<file path="config.mk">
export PLATFORM = asap7
export DESIGN_NAME = pn_token_feeder
export DESIGN_NICKNAME = d
export VERILOG_FILES = /design/src/rtl/pn_pkg.sv /design/src/rtl/pn_tok_buf.sv /design/src/rtl/pn_token_feeder.sv
export SDC_FILE = /design/constraint.sdc
export NUM_CORES = 1
export LEC_CHECK = 0
export BUFFER_PORTS_ARGS = -buffer_cell BUFx2_ASAP7_75t_R
export CELL_PAD_IN_SITES_DETAIL_PLACEMENT = 1
export CELL_PAD_IN_SITES_GLOBAL_PLACEMENT = 2
export CORE_ASPECT_RATIO = 0.7
export CORE_MARGIN = 1.2
export CORE_UTILIZATION = 46
export CORNER = WC
export DETAILED_ROUTE_END_ITERATION = 10
export GPL_TIMING_DRIVEN = 1
export PLACE_DENSITY = 0.89
export REMOVE_ABC_BUFFERS = 1
export SYNTH_ARGS = -nofsm -noshare
export SYNTH_HDL_FRONTEND = slang
export SYNTH_HIERARCHICAL = 1
export SYNTH_MINIMUM_KEEP_SIZE = 0
export SYNTH_SLANG_ARGS = --single-unit
</file>
<file path="constraint.sdc">
# times in ps, capacitances in fF
create_clock -name clk -period 1010 [get_ports clk]
set_input_delay 151.5 -clock clk [delete_from_list [all_inputs] [get_ports clk]]
set_output_delay 151.5 -clock clk [all_outputs]
set_load 0.5 [all_outputs]
</file>
<file path="src/rtl/pn_pkg.sv">
// Shared types and constants for the Polish Notation token feeder.
package pn_pkg;

  localparam int PN_MAX_TOK = 12;

  localparam logic [2:0] OP_ADD = 3'd0;
  localparam logic [2:0] OP_SUB = 3'd1;
  localparam logic [2:0] OP_MUL = 3'd2;
  localparam logic [2:0] OP_ABS = 3'd3;

  typedef enum logic [1:0] {
    FILL     = 2'd0,
    ISSUE    = 2'd1,
    WAIT_RES = 2'd2,
    GAP      = 2'd3
  } pn_state_e;

  typedef struct packed {
    logic       op;
    logic [2:0] val;
  } pn_tok_t;

  // Operator codes above OP_ABS are not understood by the evaluator.
  function automatic logic pn_bad_op(input pn_tok_t t);
    return t.op && (t.val > OP_ABS);
  endfunction

endpackage

</file>
<file path="src/rtl/pn_tok_buf.sv">
// Frame token store: one write port used while filling, one read port used while issuing.
module pn_tok_buf
  import pn_pkg::*;
#(
  parameter int DEPTH = PN_MAX_TOK,
  parameter int IW    = $clog2(DEPTH + 1)
) (
  input  logic          clk,
  input  logic          rst_n,
  input  logic          clr,
  input  logic          we,
  input  logic [IW-1:0] wr_idx,
  input  pn_tok_t       wr_tok,
  input  logic [IW-1:0] rd_idx,
  output pn_tok_t       rd_tok
);

  pn_tok_t [DEPTH-1:0] mem;

  // Clear wins over a same-cycle write so a rejected frame leaves nothing behind.
  always_ff @(posedge clk or negedge rst_n) begin
    if (!rst_n) begin
      mem <= '0;
    end else if (clr) begin
      mem <= '0;
    end else if (we) begin
      for (int i = 0; i < DEPTH; i++)
        if (wr_idx == IW'(i)) mem[i] <= wr_tok;
    end
  end

  always_comb begin
    rd_tok = '0;
    for (int i = 0; i < DEPTH; i++)
      if (rd_idx == IW'(i)) rd_tok = mem[i];
  end

endmodule

</file>
<file path="src/rtl/pn_token_feeder.sv">
// Buffers one host token frame, replays it to the PN evaluator as an unbroken burst,
// then waits for the evaluator's result burst (or a timeout) before taking the next frame.
module pn_token_feeder
  import pn_pkg::*;
#(
  parameter int MAX_TOK = PN_MAX_TOK,
  parameter int MIN_TOK = 3,
  parameter int GAP_CYC = 2,
  parameter int TIMEOUT = 64
) (
  input  logic       clk,
  input  logic       rst_n,
  input  logic       tok_valid,
  output logic       tok_ready,
  input  logic       tok_op,
  input  logic [2:0] tok_val,
  input  logic       tok_last,
  input  logic [1:0] frame_mode,
  output logic       pn_in_valid,
  output logic [1:0] pn_mode,
  output logic       pn_operator,
  output logic [2:0] pn_in,
  input  logic       pn_out_valid,
  output logic       busy,
  output logic       frame_done,
  output logic       err_len,
  output logic       err_op,
  output logic       err_timeout
);

  localparam int CW = $clog2(MAX_TOK + 1);
  localparam int TW = $clog2(TIMEOUT + 1);
  localparam int GW = $clog2(GAP_CYC + 1);
  localparam logic [CW-1:0] MAX_C = CW'(MAX_TOK);
  localparam logic [CW-1:0] MIN_C = CW'(MIN_TOK);
  localparam logic [TW-1:0] TMO_C = TW'(TIMEOUT);
  localparam logic [GW-1:0] GAP_C = GW'(GAP_CYC);

  pn_state_e     state, state_d;
  logic [CW-1:0] cnt, cnt_d, idx, idx_d;
  logic [1:0]    mode_q, mode_d;
  logic          ovf, ovf_d, bad, bad_d, ov_q, ov_d;
  logic [TW-1:0] tmo, tmo_d;
  logic [GW-1:0] gap_cnt, gap_d;

  logic          in_valid_d, operator_d, done_d, elen_d, eop_d, etmo_d;
  logic [1:0]    pn_mode_d;
  logic [2:0]    pn_in_d;

  logic          buf_we, buf_clr, tok_acc;
  pn_tok_t       wr_tok, rd_tok;

  assign tok_ready = (state == FILL);
  assign busy      = (state != FILL);
  assign tok_acc   = tok_valid && tok_ready;
  assign wr_tok    = '{op: tok_op, val: tok_val};

  pn_tok_buf #(.DEPTH(MAX_TOK), .IW(CW)) u_buf (
    .clk    (clk),
    .rst_n  (rst_n),
    .clr    (buf_clr),
    .we     (buf_we),
    .wr_idx (cnt),
    .wr_tok (wr_tok),
    .rd_idx (idx),
    .rd_tok (rd_tok)
  );

  always_comb begin
    state_d    = state;
    cnt_d      = cnt;
    idx_d      = idx;
    mode_d     = mode_q;
    ovf_d      = ovf;
    bad_d      = bad;
    tmo_d      = tmo;
    gap_d      = gap_cnt;
    ov_d       = 1'b0;
    buf_we     = 1'b0;
    buf_clr    = 1'b0;
    in_valid_d = 1'b0;
    pn_mode_d  = '0;
    operator_d = 1'b0;
    pn_in_d    = '0;
    done_d     = 1'b0;
    elen_d     = 1'b0;
    eop_d      = 1'b0;
    etmo_d     = 1'b0;

    case (state)
      FILL: begin
        if (tok_acc) begin
          if (cnt == '0 && !ovf) mode_d = frame_mode;
          if (cnt < MAX_C) begin
            buf_we = 1'b1;
            cnt_d  = cnt + CW'(1);
          end else begin
            ovf_d = 1'b1;
          end
          if (pn_bad_op(wr_tok)) bad_d = 1'b1;
          if (tok_last) begin
            // Length errors take precedence over a bad operator.
            if (ovf_d || cnt_d < MIN_C) elen_d = 1'b1;
            else if (bad_d)             eop_d  = 1'b1;
            if (elen_d || eop_d) begin
              buf_clr = 1'b1;
              cnt_d   = '0;
              ovf_d   = 1'b0;
              bad_d   = 1'b0;
            end else begin
              state_d = ISSUE;
              idx_d   = '0;
            end
          end
        end
      end

      ISSUE: begin
        in_valid_d = 1'b1;
        pn_mode_d  = mode_q;
        operator_d = rd_tok.op;
        pn_in_d    = rd_tok.val;
        idx_d      = idx + CW'(1);
        if (idx_d == cnt) begin
          state_d = WAIT_RES;
          tmo_d   = '0;
        end
      end

      WAIT_RES: begin
        ov_d = pn_out_valid;
        if (pn_out_valid) begin
          tmo_d = '0;
        end else begin
          if (tmo != TMO_C) tmo_d = tmo + TW'(1);
          // ov_q high with pn_out_valid low is the falling edge of the result burst.
          if (ov_q) begin
            done_d  = 1'b1;
            state_d = GAP;
            gap_d   = '0;
          end else if (tmo_d == TMO_C) begin
            etmo_d  = 1'b1;
            state_d = GAP;
            gap_d   = '0;
          end
        end
      end

      GAP: begin
        gap_d = gap_cnt + GW'(1);
        if (gap_d == GAP_C) begin
          state_d = FILL;
          cnt_d   = '0;
          idx_d   = '0;
          ovf_d   = 1'b0;
          bad_d   = 1'b0;
          buf_clr = 1'b1;
        end
      end

      default: state_d = FILL;
    endcase
  end

  always_ff @(posedge clk or negedge rst_n) begin
    if (!rst_n) begin
      state       <= FILL;
      cnt         <= '0;
      idx         <= '0;
      mode_q      <= '0;
      ovf         <= 1'b0;
      bad         <= 1'b0;
      tmo         <= '0;
      gap_cnt     <= '0;
      ov_q        <= 1'b0;
      pn_in_valid <= 1'b0;
      pn_mode     <= '0;
      pn_operator <= 1'b0;
      pn_in       <= '0;
      frame_done  <= 1'b0;
      err_len     <= 1'b0;
      err_op      <= 1'b0;
      err_timeout <= 1'b0;
    end else begin
      state       <= state_d;
      cnt         <= cnt_d;
      idx         <= idx_d;
      mode_q      <= mode_d;
      ovf         <= ovf_d;
      bad         <= bad_d;
      tmo         <= tmo_d;
      gap_cnt     <= gap_d;
      ov_q        <= ov_d;
      pn_in_valid <= in_valid_d;
      pn_mode     <= pn_mode_d;
      pn_operator <= operator_d;
      pn_in       <= pn_in_d;
      frame_done  <= done_d;
      err_len     <= elen_d;
      err_op      <= eop_d;
      err_timeout <= etmo_d;
    end
  end

endmodule

</file>
==> results.py, run 1 <==
metrics = {
    "layout": {
        "n_fill_cell": 1060,
        "insertedDiodeCount": 0,
        "fin_nets": 586,
        "finalInstanceArea_sq_um": 75.99,
        "multi_input_comb_area_sq_um": 32.40,
        "drive_above_1_share_pct": 26.21,
        "syn_to_final_growth_pct": 2.417,
        "regArea_sq_um": 31.46,
        "utilization_pct": 48.99,
    },
    "global_route": {
        "grt_pass1_wl_mm": 2.379,
        "grt_remaining_overflow": 0,
        "grt_max_degree": 53,
        "grt.total_usage_pct": 8.208,
        "grt_pass1_vias": 4501,
    },
    "critical_path": {
        "rrSetupSlack_ps": 332,
        "worst_setup_path_end_kind": "flip-flop",
        "worst_ep_arrival_time_ps": 745,
        "path_max_fanout": 30,
        "crit_start": "state[1]$_DFFE_PN0P_",
        "cp-start-kind": "flip-flop",
        "reg2reg_from": "state[1]$_DFFE_PN0P_",
        "crit_type": "flip-flop to flip-flop",
        "crit_end": "u_buf/mem[18]$_DFFE_PN0P_",
        "reg2reg_depth": 6,
        "critPathRequiredTime_ps": 1076,
        "r2r-end": "u_buf/mem[18]$_DFFE_PN0P_",
    },
    "die": {
        "dieWidth_um": 17.58,
        "ios": 24,
        "rows": 38,
        "dieArea_sq_um": 229.0,
        "initial_core_util_pct": 47.83,
        "die_y_um": 13.03,
        "design.core.area_sq_um": 155.1,
    },
    "clock_network": {
        "cts_sinks": 83,
        "cts_setup_buffers": 0,
        "cts_hold_buf": 0,
        "cts_buffers": 9,
        "cts_resized": 0,
        "clockRootBuffer": "BUFx4",
        "cts_tree": "done",
        "clk_path_buf_depth": 2,
        "cts.clk_slew.worst_paths_ps": 45,
        "clkLatencyLatePin_ps": 98,
        "cts_max_level": 3,
    },
    "power": {
        "comb_power_share_pct": 49.2,
        "total_power_uw": 333.6,
        "vdd_drop_max_mv": 1.315,
        "pwr-share-seq_pct": 36.3,
        "pwr-share-clk_pct": 14.5,
        "intPower_uw": 193.0,
        "power_switching_uw": 139.9,
        "total_leakage_power_uw": 0.7459,
        "switching_share_pct": 41.94,
        "p_per_area_nw_per_um2": 4390,
    },
    "worst_hold_path": {
        "hp-start": "pn_out_valid",
        "hp-class": "primary input to flip-flop",
    },
    "placed_design": {
        "placement.cell_area_sq_um": 74.29,
        "io_buffers": 23,
        "hpwl_mm": 1.088,
        "gp_congestion": 0.5674,
    },
    "sta": {
        "period_minus_slack_ps": 678.3,
        "grt_setup_unrepaired": "no",
        "clock_skew_ps": 9.558,
        "worst_pin_slew_ps": 271.6,
        "setup_violations": 0,
        "slew_viol_final": 0,
        "final_hold_viol_count": 0,
        "fmax_ghz": 1.474,
        "setup_tns_ps": 0,
        "fin_crit_sh_pct": 67.15,
        "slew_headroom_pct": 15.13,
    },
    "synthesis": {
        "yosysWarningCount": 33,
        "syn_avg_cell_area_sq_um": 0.1359,
        "yosys_register_bits": 83,
        "synth_cells": 546,
        "ys_seq_area_share_pct": 42.41,
        "syn-cell-area_sq_um": 74.20,
        "synth.distinct_cells": 43,
    },
    "route": {
        "route.m3.wl_um": 689,
        "vias": 4978,
        "wl_m4_um": 129,
        "first_pass_iters": 4,
        "routedWlPerCell_um": 2.293,
        "detail-route-antenna-nets": 0,
        "routed_via_density": 7.588,
        "m2_length_um": 667,
        "drc": 0,
        "drt_iter0_markers": 182,
        "wl_mm": 1.504,
    },
    "outcome": {
        "outcome": "complete, no violations",
    },
    "flow_run": {
        "maxCapViolations": 0,
    },
}
layer usage:
metal  global-route usage [%]  part of all wire (%)  vias to the layer above
M4                      2.505                   8.6                       26
M1                          -                     -                     1786
M5                      1.370                   1.2                        0
M6                          0                     0                        0
M7                          0                     0                        -
M3                      15.13                    46                      275
M2                      21.32                    44                     2891
stage by stage:
step | std cells | hold WS, ps | worst slack [ps]
finish | 656 | 75.84 | 331.7
global route | 656 | 68.30 | 311.5
CTS | 656 | 73.58 | 339.0
detailed placement | 640 | 90.46 | 310.4
global placement | 640 | 82.07 | 320.5
floorplan | 539 | 79.03 | 454.7
critical path, cell delays in order (launching register included):
cell         delay (ps)
DFFASRHQNx1         176
NOR2x2               69
AND3x2               53
AO21x1               56
INVx1               133
BUFx2               103
OA211x2              51
how the worst min path moves through the flow:
| stage | to | slack (ps) | cells after the start |
|---|---|---|---|
| floorplan | bad$_DFFE_PN0P_ | 79 | 1 |
| global placement | bad$_DFFE_PN0P_ | 82 | 1 |
| detailed placement | pn_mode[1]$_DFF_PN0_ | 90 | 1 |
| CTS | ov_q$_DFF_PN0_ | 74 | 2 |
| global route | ov_q$_DFF_PN0_ | 68 | 2 |
| finish | ov_q$_DFF_PN0_ | 76 | 2 |
placed cells by master, fill, tap and decap left out, drive strengths merged, types with 2 or more instances in the layout:
cell type   n
AND2       12
AND3       19
AND4        9
AND5        3
AO21       28
AO221       3
AO222       3
AOI21       8
AOI221      2
BUF        35
DFFASRHQN  83
INV        64
NAND2      70
NOR2       16
NOR3        2
OA21        9
OA211      54
OA22        3
OAI21      16
OR2         9
OR3        23
OR4        15
OR5         3
TIEHI      83
XNOR2       3
cell type report:
class	instances	share of cell area [%]
multi-input cells	315	42.63
flip-flops and latches	83	41.40
tie cells	83	4.777
inverters	58	3.607
well taps	76	2.916
repair buffers	25	2.417
clock buffers	10	1.477
clock inverters	6	0.7675
kinds of logic after synthesis:
family | Yosys count | share of synthesized area, %
simple gates | 181 | 22.72
buf+inv | 146 | 13.81
compound gates | 130 | 20.04
flops | 83 | 42.41
xor+xnor | 4 | 0.9039
other cells | 2 | 0.1179
cell usage after synthesis (all sizes together):
cell | instances | area (sq um)
AND2 | 12 | 1.050
OA21 | 9 | 0.9185
AOI211 | 1 | 0.1750
OA22 | 3 | 0.4374
INV | 58 | 2.741
NAND2 | 70 | 6.124
OR4 | 15 | 1.545
XNOR2 | 3 | 0.5103
OR3 | 23 | 2.012
NOR2 | 16 | 1.516
XOR2 | 1 | 0.1604
OR2 | 9 | 0.7873
OR5 | 3 | 0.3499
AND5 | 3 | 0.3499
OAI22 | 1 | 0.1458
AND4 | 9 | 0.9769
AOI221 | 2 | 0.4082
AO221 | 3 | 0.4374
AO222 | 3 | 0.5249
NOR3 | 2 | 0.4520
AOI22 | 1 | 0.1458
AOI21 | 8 | 0.9331
OA211 | 54 | 6.299
AND3 | 19 | 1.691
DFFASRHQN | 83 | 31.46
TIEHI | 2 | 0.08748
AO21 | 28 | 2.464
BUF | 88 | 7.509
AO32 | 1 | 0.1166
OAI21 | 16 | 1.866
power groups by stage:
stage	combinational (uW)	clock, uW	sequential (uW)
5_1_grt	172	51.0	123
3_5_place_dp	163	0	123
6_report	164	48.4	121
2_1_floorplan	137	0	118
3_3_place_gp	160	0	122
4_1_cts	163	48.8	121
state kept, by name, summed over array words and instances (netlist names):
name         cells
tmo              7
bad              1
pn_mode          2
err_timeout      1
u_buf/mem       48
frame_done       1
ov_q             1
err_op           1
cnt              4
state            2
gap_cnt          2
idx              4
mode_q           2
pn_in_valid      1
pn_in            3
pn_operator      1
ovf              1
err_len          1
Power figures use the tool's default switching activity.
==> run 2, diff against run 1 <==
- CORE_UTILIZATION: 46 -> 38
- PLACE_DENSITY: 0.89 -> 0.79
- clock period: 1010 -> 615 ps (I/O delays scaled with it)
==> results.py, run 2 (same netlist as run 1, synthesis figures left out) <==
metrics = {
    "clock_network": {
        "cts_tree": "done",
        "clkLatencyLatePin_ps": 96,
        "cts.clk_slew.worst_paths_ps": 39,
        "cts_max_level": 3,
        "cts_hold_buf": 0,
        "clk_path_buf_depth": 2,
        "cts_buffers": 9,
        "cts_resized": 0,
        "clockRootBuffer": "BUFx4",
        "cts_sinks": 83,
        "cts_setup_buffers": 0,
    },
    "critical_path": {
        "reg2reg_depth": 6,
        "cp-start-kind": "flip-flop",
        "worst_setup_path_end_kind": "flip-flop",
        "rrSetupSlack_ps": 96,
        "worst_ep_arrival_time_ps": 587,
        "r2r-end": "u_buf/mem[29]$_DFFE_PN0P_",
        "reg2reg_from": "cnt[2]$_DFFE_PN0P_",
        "crit_type": "flip-flop to flip-flop",
        "critPathRequiredTime_ps": 683,
        "path_max_fanout": 48,
    },
    "die": {
        "dieWidth_um": 19.10,
        "die_y_um": 14.09,
        "rows": 42,
        "ios": 24,
        "dieArea_sq_um": 269.2,
        "initial_core_util_pct": 39.34,
        "design.core.area_sq_um": 188.6,
    },
    "route": {
        "routed_via_density": 7.400,
        "vias": 4995,
        "detail-route-antenna-nets": 0,
        "first_pass_iters": 4,
        "wl_mm": 1.566,
        "routedWlPerCell_um": 2.320,
        "drc": 0,
        "drt_iter0_markers": 194,
    },
    "power": {
        "p_per_area_nw_per_um2": 7137,
        "vdd_drop_max_mv": 3.008,
        "total_leakage_power_uw": 0.7609,
    },
    "worst_hold_path": {
        "hp-class": "primary input to asynchronous set/reset pin",
    },
    "placed_design": {
        "placement.cell_area_sq_um": 75.39,
        "hpwl_mm": 1.114,
        "place_ws_ps": 107.1,
        "gp_congestion": 0.5509,
        "io_buffers": 23,
    },
    "sta": {
        "period_minus_slack_ps": 518.7,
        "slew_viol_final": 0,
        "slew_headroom_pct": 38.41,
        "fmax_ghz": 1.928,
        "clock_skew_ps": 7.487,
        "final_hold_viol_count": 0,
        "grt_setup_unrepaired": "no",
        "holdWs_ps": 18.95,
        "setup_tns_ps": 0,
        "fin_ws_ps": 96.31,
        "fin_crit_sh_pct": 84.34,
        "setup_violations": 0,
        "worst_pin_slew_ps": 197.1,
    },
    "global_route": {
        "grt_pass1_vias": 4502,
        "grt_pass1_wl_mm": 2.458,
        "grt_max_degree": 49,
        "grt.total_usage_pct": 7.188,
        "grt_remaining_overflow": 0,
    },
    "layout": {
        "syn_to_final_growth_pct": 3.890,
        "insertedDiodeCount": 0,
        "drive_above_1_share_pct": 27.58,
        "n_fill_cell": 1152,
        "fin_nets": 597,
        "top_register": "u_buf/mem",
        "largestRegisters": "u_buf/mem x48, tmo x7",
        "mostFrequentLayoutCells": "DFFASRHQNx1, TIEHIx1, NAND2x1",
        "finalInstanceArea_sq_um": 77.08,
        "largest_reg_flops": 48,
    },
    "outcome": {
        "outcome": "complete, no violations",
    },
    "flow_run": {
        "maxCapViolations": 0,
    },
}
run 2: changes by cell type in the layout (fill, tap and decap cells not counted):
cell   before  now
BUFx2      24   34
INVx6       3    0
BUFx3       1    3
BUFx5       0    1
BUFx8       0    1
INVx4       1    0
INVx5       0    1
run 2: worst max-delay path by stage:
| stage | from | end | slack (ps) |
|---|---|---|---|
| finish | cnt[2]$_DFFE_PN0P_ | u_buf/mem[29]$_DFFE_PN0P_ | 96 |
| global route | cnt[2]$_DFFE_PN0P_ | u_buf/mem[40]$_DFFE_PN0P_ | 81 |
| CTS | cnt[2]$_DFFE_PN0P_ | u_buf/mem[29]$_DFFE_PN0P_ | 103 |
| detailed placement | cnt[2]$_DFFE_PN0P_ | u_buf/mem[29]$_DFFE_PN0P_ | 107 |
| global placement | cnt[2]$_DFFE_PN0P_ | u_buf/mem[40]$_DFFE_PN0P_ | 119 |
| floorplan | state[1]$_DFFE_PN0P_ | u_buf/mem[0]$_DFFE_PN0P_ | 60 |
run 2: routing by layer:
layer | routed length (um) | share of wire, % | GRT usage [%]
M2 | 726 | 46 | 19.39
M3 | 683 | 44 | 12.32
M4 | 134 | 8.6 | 2.315
M5 | 22 | 1.4 | 1.281
M6 | 0 | 0 | 0
M7 | 0 | 0 | 0
run 2: per-stage QoR:
| step | util [%] | total power, uW | std cells |
|---|---|---|---|
| after detailed placement | 39.97 | 473.0 | 659 |
| after global routing | 40.87 | 573.4 | 675 |
| after global placement | 39.97 | 469.5 | 659 |
| after CTS | 40.87 | 551.4 | 675 |
| final | 40.87 | 550.1 | 675 |
| after floorplan | - | 418.1 | 539 |
run 2: report_power, final:
group          leakage, uW  internal [uW]  total (uW)  switching (uW)
combinational        0.569            134         280             145
sequential           0.164            155         192            36.1
clock               0.0282           34.6        78.5            43.9
run 2: final cells by class:
| class | count | area (sq um) | share of cell area, % |
|---|---|---|---|
| Clock buffer | 13 | 1.443 | 1.873 |
| Clock inverter | 3 | 0.2479 | 0.3215 |
| Inverter | 58 | 2.741 | 3.556 |
| Multi-Input combinational cell | 315 | 32.40 | 42.03 |
| Sequential cell | 83 | 31.46 | 40.82 |
| Tap cell | 84 | 2.449 | 3.178 |
| Tie cell | 83 | 3.630 | 4.710 |
| Timing Repair Buffer | 36 | 2.712 | 3.518 |
run 2: critical path: stages, from the launching register on:
cell	delay [ps]
DFFASRHQNx1	130
AND3x1	46
OR4x1	75
AO21x1	60
INVx1	22
BUFx3	75
OA211x2	61
==> run 3, diff against run 2 <==
- CORE_UTILIZATION: 38 -> 42
- PLACE_DENSITY: 0.79 -> 0.82
- clock period: 615 -> 510 ps (I/O delays scaled with it)
==> results.py, run 3 (same netlist as run 1, synthesis figures left out) <==
metrics = {
    "global_route": {
        "grt_max_degree": 54,
        "grt_remaining_overflow": 0,
        "grt.total_usage_pct": 7.599,
        "grt_pass1_vias": 4481,
        "grt_pass1_wl_mm": 2.412,
    },
    "layout": {
        "insertedDiodeCount": 0,
        "mostFrequentLayoutCells": "DFFASRHQNx1, TIEHIx1, NAND2x1",
        "largest_reg_flops": 48,
        "fin_nets": 606,
        "drive_above_1_share_pct": 28.31,
        "syn_to_final_growth_pct": 4.322,
        "largestRegisters": "u_buf/mem x48, tmo x7",
        "utilization_pct": 45.30,
        "top_register": "u_buf/mem",
        "instances_no_fill": 677,
    },
    "critical_path": {
        "path_max_fanout": 48,
        "slowest_stage": "DFFASRHQNx1",
        "rrSetupSlack_ps": 21,
        "path_cells": "AND3x1 > OR4x1 > AO21x1 > INVx1 > BUFx6f > OA211x2",
        "critPathRequiredTime_ps": 577,
        "worst_setup_path_end_kind": "flip-flop",
        "crit_type": "flip-flop to flip-flop",
        "cp-start-kind": "flip-flop",
        "worst_ep_arrival_time_ps": 556,
        "max_stage_delay_ps": 145,
    },
    "placed_design": {
        "hpwl_mm": 1.098,
        "io_buffers": 23,
        "dp.cells": 662,
        "gp_congestion": 0.5643,
    },
    "power": {
        "total_leakage_power_uw": 0.7698,
        "vdd_drop_max_mv": 3.202,
        "p_per_area_nw_per_um2": 8524,
        "total_power_uw": 659.8,
    },
    "clock_network": {
        "cts.clk_slew.worst_paths_ps": 35,
        "clkLatencyLatePin_ps": 94,
        "cts_resized": 0,
        "cts_hold_buf": 1,
        "cts_sinks": 83,
        "cts_max_level": 3,
        "cts_buffers": 9,
        "clk_path_buf_depth": 2,
        "cts_tree": "done",
        "cts_setup_buffers": 0,
        "clockRootBuffer": "BUFx4",
    },
    "die": {
        "dieArea_sq_um": 247.2,
        "die_y_um": 13.52,
        "rows": 40,
        "dieWidth_um": 18.29,
        "initial_core_util_pct": 43.42,
        "design.core.area_sq_um": 170.9,
        "ios": 24,
    },
    "route": {
        "routed_via_density": 7.493,
        "first_pass_iters": 5,
        "vias": 5073,
        "wl_mm": 1.526,
        "detail-route-antenna-nets": 0,
        "routedWlPerCell_um": 2.254,
        "drc": 0,
        "drt_iter0_markers": 82,
    },
    "sta": {
        "fin_crit_sh_pct": 95.89,
        "setup_violations": 0,
        "grt_setup_unrepaired": "no",
        "clock_skew_ps": 5.859,
        "final_hold_viol_count": 0,
        "period_minus_slack_ps": 489.0,
        "slew_viol_final": 0,
        "fmax_ghz": 2.045,
        "worst_pin_slew_ps": 147.1,
        "slew_headroom_pct": 54.02,
        "setup_tns_ps": 0,
    },
    "worst_hold_path": {
        "hp-class": "primary input to flip-flop",
    },
    "outcome": {
        "outcome": "complete, no violations",
    },
    "flow_run": {
        "maxCapViolations": 0,
    },
}
-- run 3: cell type report --
class / instances / area, sq um
Fill cell: 1088 / 93.47
Multi-Input combinational cell: 315 / 32.40
Sequential cell: 83 / 31.46
Tie cell: 83 / 3.630
Timing Repair Buffer: 45 / 3.485
Inverter: 58 / 2.741
Tap cell: 80 / 2.333
Clock buffer: 11 / 1.196
Clock inverter: 2 / 0.1604
-- run 3: layer usage --
metal | track usage [%] | vias up | wire (um)
M2 | 20.44 | 2945 | 683
M4 | 2.252 | 23 | 148
M6 | 0 | 0 | 0
M5 | 1.356 | 0 | 20
M7 | 0 | - | 0
M1 | - | 1822 | -
M3 | 13.30 | 283 | 673
-- run 3: power breakdown --
group | switching (uW) | total [uW] | internal [uW] | leakage [uW]
clock | 49.2 | 83.4 | 34.2 | 0.0225
sequential | 41.2 | 229 | 188 | 0.164
combinational | 179 | 347 | 167 | 0.584
-- run 3: stage by stage --
step                hold slack (ps)  setup slack, ps  cell area (sq um)
finish                        10.80            20.98              77.41
global route                  3.006            10.95              77.41
floorplan                     48.25           -45.30              70.23
global placement              83.40            40.35              75.90
detailed placement            82.41            36.18              75.90
CTS                           4.032            33.34              77.33
-- run 3: worst paths after layout --
check | start | to | cells after the start
worst min register to register | bad$_DFFE_PN0P_ | bad$_DFFE_PN0P_ | 1
worst max-delay path | cnt[2]$_DFFE_PN0P_ | u_buf/mem[41]$_DFFE_PN0P_ | 6
min in group asynchronous | rst_n | tmo[2]$_DFFE_PN0P_ | 2
worst min-delay path | frame_mode[1] | mode_q[1]$_DFFE_PN0P_ | 2
max in group asynchronous | rst_n | u_buf/mem[14]$_DFFE_PN0P_ | 3
worst max register to register | cnt[2]$_DFFE_PN0P_ | u_buf/mem[41]$_DFFE_PN0P_ | 6
-- run 3: critical path: cells and delay by family (launching register included) --
kind,cells,cell delay (ps)
flops,1,145
compound gates,2,107
buf+inv,2,76
simple gates,2,115
